--- config.mk ---
export PLATFORM = asap7
export DESIGN_NAME = eviction_write_buffer
export DESIGN_NICKNAME = d
export VERILOG_FILES = /design/src/rtl/eviction_write_buffer_pkg.sv /design/src/rtl/eviction_write_buffer_cam_match.sv /design/src/rtl/eviction_write_buffer.sv
export SDC_FILE = /design/constraint.sdc
export NUM_CORES = 2
export LEC_CHECK = 0
export CAP_MARGIN = 30
export CELL_PAD_IN_SITES_DETAIL_PLACEMENT = 0
export CELL_PAD_IN_SITES_GLOBAL_PLACEMENT = 1
export CORE_MARGIN = 3
export CORE_UTILIZATION = 51
export CORNER = WC
export DETAILED_ROUTE_END_ITERATION = 8
export DONT_BUFFER_PORTS = 1
export PLACE_DENSITY = 0.91
export SYNTH_ARGS = -nofsm -noshare
export SYNTH_HDL_FRONTEND = slang
export SYNTH_HIERARCHICAL = 1
export SYNTH_MINIMUM_KEEP_SIZE = 0
export SYNTH_SLANG_ARGS = --single-unit
--- constraint.sdc ---
# times in ps, capacitances in fF
create_clock -name CLK -period 1870 [get_ports CLK]
set_input_delay 374 -clock CLK [delete_from_list [all_inputs] [get_ports CLK]]
set_output_delay 374 -clock CLK [all_outputs]
set_load 1 [all_outputs]
--- src/rtl/eviction_write_buffer_pkg.sv ---
// Shared types for the L3 eviction write buffer.
// Field layout of D_PUSH, entry struct and drain FSM states.
package cache_pkg;

  localparam int ADDR_W    = 24;
  localparam int DATA_W    = 64;
  localparam int ENTRY_W   = 1 + ADDR_W + DATA_W;
  localparam int DIRTY_BIT = ENTRY_W - 1;
  localparam int ADDR_MSB  = DIRTY_BIT - 1;
  localparam int ADDR_LSB  = DATA_W;
  localparam int DATA_MSB  = DATA_W - 1;
  localparam int DATA_LSB  = 0;

  typedef struct packed {
    logic              dirty;
    logic [ADDR_W-1:0] addr;
    logic [DATA_W-1:0] data;
  } evict_entry_t;

  typedef enum logic {
    WB_IDLE = 1'b0,
    WB_REQ  = 1'b1
  } wb_state_t;

endpackage

--- src/rtl/eviction_write_buffer_cam_match.sv ---
// Age-ordered address CAM over the buffer entries.
// Ports: i_valid/i_tbl/i_key/i_head in; o_hit, o_onehot, o_idx (youngest match) out.
module eviction_cam_match
  import cache_pkg::*;
#(
  parameter int DEPTH  = 8,
  parameter int ADDR_W = cache_pkg::ADDR_W
) (
  input  logic [DEPTH-1:0]             i_valid,
  input  logic [DEPTH-1:0][ADDR_W-1:0] i_tbl,
  input  logic [ADDR_W-1:0]            i_key,
  input  logic [$clog2(DEPTH)-1:0]     i_head,
  output logic                         o_hit,
  output logic [DEPTH-1:0]             o_onehot,
  output logic [$clog2(DEPTH)-1:0]     o_idx
);

  localparam int PTR_W = $clog2(DEPTH);

  logic [PTR_W-1:0] w_i;
  logic [DEPTH-1:0] w_one;

  assign w_one = {{(DEPTH-1){1'b0}}, 1'b1};

  // Walk from oldest (head) to youngest; last match wins.
  always_comb begin
    o_hit = 1'b0;
    o_idx = '0;
    w_i   = '0;
    for (int k = 0; k < DEPTH; k++) begin
      w_i = i_head + PTR_W'(k);
      if (i_valid[w_i] && (i_tbl[w_i] == i_key)) begin
        o_hit = 1'b1;
        o_idx = w_i;
      end
    end
  end

  assign o_onehot = o_hit ? (w_one << o_idx) : '0;

endmodule

--- src/rtl/eviction_write_buffer.sv ---
// Eviction write buffer: queues dirty L3 lines, coalesces, drains to memory.
// Ports: CLK/Reset, Push/D_PUSH in; status, Mem_* handshake, Lookup_* probe.
module eviction_write_buffer
  import cache_pkg::*;
#(
  parameter int DEPTH  = 8,
  parameter int ADDR_W = cache_pkg::ADDR_W,
  parameter int DATA_W = cache_pkg::DATA_W
) (
  input  logic                     CLK,
  input  logic                     Reset,
  input  logic                     Push,
  input  logic [ADDR_W+DATA_W:0]   D_PUSH,
  output logic                     Full,
  output logic                     Empty,
  output logic [$clog2(DEPTH):0]   Count,
  output logic                     Overflow,
  output logic                     Mem_Req,
  output logic [ADDR_W-1:0]        Mem_Addr,
  output logic [DATA_W-1:0]        Mem_Data,
  input  logic                     Mem_Ack,
  input  logic [ADDR_W-1:0]        Lookup_Addr,
  output logic                     Lookup_Hit,
  output logic [DATA_W-1:0]        Lookup_Data
);

  localparam int PTR_W = $clog2(DEPTH);
  localparam int CNT_W = PTR_W + 1;
  localparam logic [CNT_W-1:0] CNT_FULL = CNT_W'(DEPTH);

  wb_state_t                  r_state;
  logic [DEPTH-1:0]           r_valid;
  logic [DEPTH-1:0][ADDR_W-1:0] r_addr;
  logic [DEPTH-1:0][DATA_W-1:0] r_data;
  logic [PTR_W-1:0]           r_head;
  logic [PTR_W-1:0]           r_tail;
  logic [CNT_W-1:0]           r_count;
  logic                       r_overflow;

  logic                       w_dirty;
  logic [ADDR_W-1:0]          w_paddr;
  logic [DATA_W-1:0]          w_pdata;
  logic [DEPTH-1:0]           w_head_oh;
  logic [DEPTH-1:0]           w_coal_valid;
  logic                       w_lk_hit;
  logic [DEPTH-1:0]           w_lk_oh;
  logic [PTR_W-1:0]           w_lk_idx;
  logic                       w_cm_hit;
  logic [DEPTH-1:0]           w_cm_oh;
  logic [PTR_W-1:0]           w_cm_idx;
  logic                       w_push;
  logic                       w_full;
  logic                       w_coal;
  logic                       w_app;
  logic                       w_drop;
  logic                       w_pop;

  assign w_dirty = D_PUSH[ADDR_W+DATA_W];
  assign w_paddr = D_PUSH[ADDR_W+DATA_W-1 -: ADDR_W];
  assign w_pdata = D_PUSH[DATA_W-1:0];

  // Head is being written to memory while in REQ; keep it out of coalescing.
  assign w_head_oh = {{(DEPTH-1){1'b0}}, 1'b1} << r_head;
  assign w_coal_valid = (r_state == WB_REQ) ? (r_valid & ~w_head_oh) : r_valid;

  eviction_cam_match #(
    .DEPTH  (DEPTH),
    .ADDR_W (ADDR_W)
  ) u_lookup (
    .i_valid  (r_valid),
    .i_tbl    (r_addr),
    .i_key    (Lookup_Addr),
    .i_head   (r_head),
    .o_hit    (w_lk_hit),
    .o_onehot (w_lk_oh),
    .o_idx    (w_lk_idx)
  );

  eviction_cam_match #(
    .DEPTH  (DEPTH),
    .ADDR_W (ADDR_W)
  ) u_coal (
    .i_valid  (w_coal_valid),
    .i_tbl    (r_addr),
    .i_key    (w_paddr),
    .i_head   (r_head),
    .o_hit    (w_cm_hit),
    .o_onehot (w_cm_oh),
    .o_idx    (w_cm_idx)
  );

  assign w_push = Push & w_dirty;
  assign w_full = (r_count == CNT_FULL);
  assign w_coal = w_push & (|w_cm_oh);
  assign w_app  = w_push & ~w_cm_hit & ~w_full;
  assign w_drop = w_push & ~w_cm_hit & w_full;
  assign w_pop  = (r_state == WB_REQ) & Mem_Ack;

  always_ff @(posedge CLK) begin
    if (Reset) begin
      r_state    <= WB_IDLE;
      r_valid    <= '0;
      r_head     <= '0;
      r_tail     <= '0;
      r_count    <= '0;
      r_overflow <= 1'b0;
    end else begin
      if (w_pop) begin
        r_valid[r_head] <= 1'b0;
        r_head          <= r_head + PTR_W'(1);
      end
      if (w_app) begin
        r_valid[r_tail] <= 1'b1;
        r_tail          <= r_tail + PTR_W'(1);
      end
      if (w_app && !w_pop) begin
        r_count <= r_count + CNT_W'(1);
      end else if (w_pop && !w_app) begin
        r_count <= r_count - CNT_W'(1);
      end
      if (w_drop) begin
        r_overflow <= 1'b1;
      end
      unique case (r_state)
        WB_IDLE: if (r_count != '0) r_state <= WB_REQ;
        WB_REQ:  if (Mem_Ack) r_state <= WB_IDLE;
      endcase
    end
  end

  always_ff @(posedge CLK) begin
    if (w_app) begin
      r_addr[r_tail] <= w_paddr;
      r_data[r_tail] <= w_pdata;
    end
    if (w_coal) begin
      r_data[w_cm_idx] <= w_pdata;
    end
  end

  assign Full        = w_full;
  assign Empty       = (r_count == '0);
  assign Count       = r_count;
  assign Overflow    = r_overflow;
  assign Mem_Req     = (r_state == WB_REQ);
  assign Mem_Addr    = Mem_Req ? r_addr[r_head] : '0;
  assign Mem_Data    = Mem_Req ? r_data[r_head] : '0;
  assign Lookup_Hit  = |w_lk_oh;
  assign Lookup_Data = w_lk_hit ? r_data[w_lk_idx] : '0;

endmodule
==> results.toml <==
[status]
status = "complete, no violations"

[critical_path]
cp_max_fo = 49
startpoint_type = "flip-flop"
worstSetupPathType = "flip-flop to output pin"
cp_data_arrival_time_ps = 1482
required_ps = 1496
r2r_cells = 22
endpoint_kind = "output pin"

[power]
power_leakage_uw = 12.67
powerDensity_mw_per_mm2 = 1833
p_total_uw = 1830
max-vdd-ir-drop_mv = 0.9803

[routing]
ant_nets = 0
wl_per_cell_um = 3.875
via_count = 87840
drt_iter0_markers = 2571
drt_first_pass_iters = 5
vias_per_cell = 9.937
finalWirelength_um = 34250
drc_errors = 0

[clock_network]
cts_tree = "built"
clock_path_buffers = 3
cts.clk_slew.worst_paths_ps = 22
cts.sinks = 724
htreeDepth = 2
insertion_delay_ps = 132
cts-root-buf = "BUFx16f"
cts_made_buffers = 44

[hold_path]
min_path_cells = 1
hp-class = "flip-flop to flip-flop"

[timing]
final-max-slew-violation-count = 0
relSlewSlack_pct = 6.097
finalSetupViolCount = 0
worstMarginPinSlew_ps = 300.5
skew_ps = 19.53
hold_viol = 0
layout_min_cycle_time_ps = 1856
hold_ws_ps = 76.20
fin_crit_sh_pct = 99.27
max_clock_freq_mhz = 538.7

[global_route]
grt_max_degree = 121
grtUsageTotal_pct = 15.03
first_global_vias = 72900
overflow = 0
grt_pass1_wl_um = 47120

[synth]
syn_area_mm2 = 0.001015
synth_cell_types = 50
async_flop_share_pct = 0
synth.most_common_cell = "OA211x2"
netlist_instances = 9075
synth.top_cell.area_share_pct = 20.80
synth.largest_area_cell = "DFFHQNx1"
ys_seq_elements = 724
synthTopCellsByArea = "DFFHQNx1, OA211x2, AO21x1, NAND2x1, BUFx2"
synth_flop_cell = "DFFHQNx1"
ys_seq_area_share_pct = 20.80
syn-num-nets = 9193
synth_warnings = 34
synth_common_cells = "OA211x2, AO21x1, NAND2x1"
avgSynthCellArea_um2 = 0.1118

[die]
die_w_um = 50.61
coreArea_mm2 = 0.001973
start_util_pct = 51.44
die_area_mm2 = 0.002561
ios = 278
die_h_um = 50.61
rows = 164

[placement]
placed_area_um2 = 968.8
routabilityCongestion = 0.7167
io_buffers = 0
dp.cells = 8745
hpwl_um = 25450

[job]
drv_cap = 0

[finish]
drive_gt1_share_pct = 30.22
insertedDiodeCount = 0
fin_area_um2 = 998.1
nets = 8511
final_util_pct = 50.60
layout.cells.non_filler = 8839
area_delta_synth_final_pct = -1.639
[logic make-up (layout without fill, tap and decap cells)]
kind of cell | count (synthesis) | in the layout | share of synthesized area (%)
buffers and inverters | 1843 | 1194 | 11.54
xor gates and xnor gates | 165 | 167 | 2.608
AOI/OAI and AO/OA | 3458 | 3458 | 38.99
and+or+nand+nor | 2884 | 2884 | 26.03
DFF | 724 | 724 | 20.80
adders and majority gates | 1 | 1 | 0.02011
[worst max-delay path, cell delays in order (launching register included)]
cell and delay [ps]:
DFFHQNx3 120, INVx4 51, BUFx3 58, OR3x1 35
BUFx2 57, NAND2x1 43, BUFx6f 48, OA211x2 69
AO21x1 41, OR5x1 82, OR3x1 52, OR5x1 107
OA21x2 51, OA211x2 58, AO21x1 67, INVx6 48
BUFx6f 67, NAND2x1 26, OA211x2 63, OR3x1 48
OA211x2 67
[cell type report]
| type | count | area, um2 |
|---|---|---|
| Timing Repair Buffer | 215 | 20.67 |
| Multi-Input combinational cell | 6510 | 687.1 |
| Tap cell | 411 | 11.98 |
| Clock inverter | 13 | 3.310 |
| Fill cell | 10080 | 974.5 |
| Clock buffer | 68 | 23.24 |
| Sequential cell | 724 | 211.2 |
| Inverter | 898 | 40.62 |
[metal layers]
metal | track usage [%] | wire (um)
M6 | 0.3549 | 144
M7 | 0.1227 | 32
M3 | 29.43 | 15680
M5 | 4.653 | 1791
M4 | 9.218 | 6763
M2 | 29.97 | 9842
[timing repair]
item | 4_1_cts | 5_1_grt
endpoints found under the setup margin | 7 | 63
cloned | 0 | 2
hold buffers | 0 | 0
gates resized for setup | 1 | 23
setup buffers | 0 | 9
pin swaps | 0 | 3
[final timing paths]
path / start / endpoint / slack, ps
worst min register to register: r_data[390] / r_data[390] / 76
worst max-delay path: r_head[2] / Lookup_Data[62] / 14
worst max register to register: r_head[1] / r_data[124] / 86
worst min-delay path: r_data[390] / r_data[390] / 76
[power breakdown]
part	total [uW]	internal (uW)	switching [uW]	leakage [uW]
clock	366	223	143	0.553
combinational	950	450	491	9.88
sequential	513	463	47.7	2.24
[placed cells by master (no fill, tap or decap), types with 62 or more instances in the layout]
cell type / n
OR2x2: 65
AO221x1: 91
AOI21x1: 150
OAI21x1: 254
OA211x2: 1047
INVx1: 877
AO22x1: 158
AO21x1: 978
AOI22x1: 63
NOR3x1: 62
DFFHQNx1: 720
NAND2x1: 905
AND2x2: 371
AOI211x1: 92
OA21x2: 384
OR4x1: 103
BUFx2: 120
OR3x1: 430
NOR2x1: 533
AND4x1: 69
AO211x2: 69
XNOR2x2: 155
AND3x1: 220
[state kept, by name, summed over array words and instances, names as in the netlist]
| signal | count |
|---|---|
| Count | 4 |
| Mem_Req | 1 |
| Overflow | 1 |
| r_addr | 192 |
| r_data | 512 |
| r_head | 3 |
| r_tail | 3 |
| r_valid | 8 |
[stage by stage]
stage / setup WS [ps] / TNS (ps)
global placement: 148.3 / 0
floorplan: 249.0 / 0
global route: -0.9688 / -1.842
finish: 13.64 / 0
detailed placement: 128.7 / 0
CTS: 1.123 / 0
Note: power is estimated with default switching activity, not from simulation.
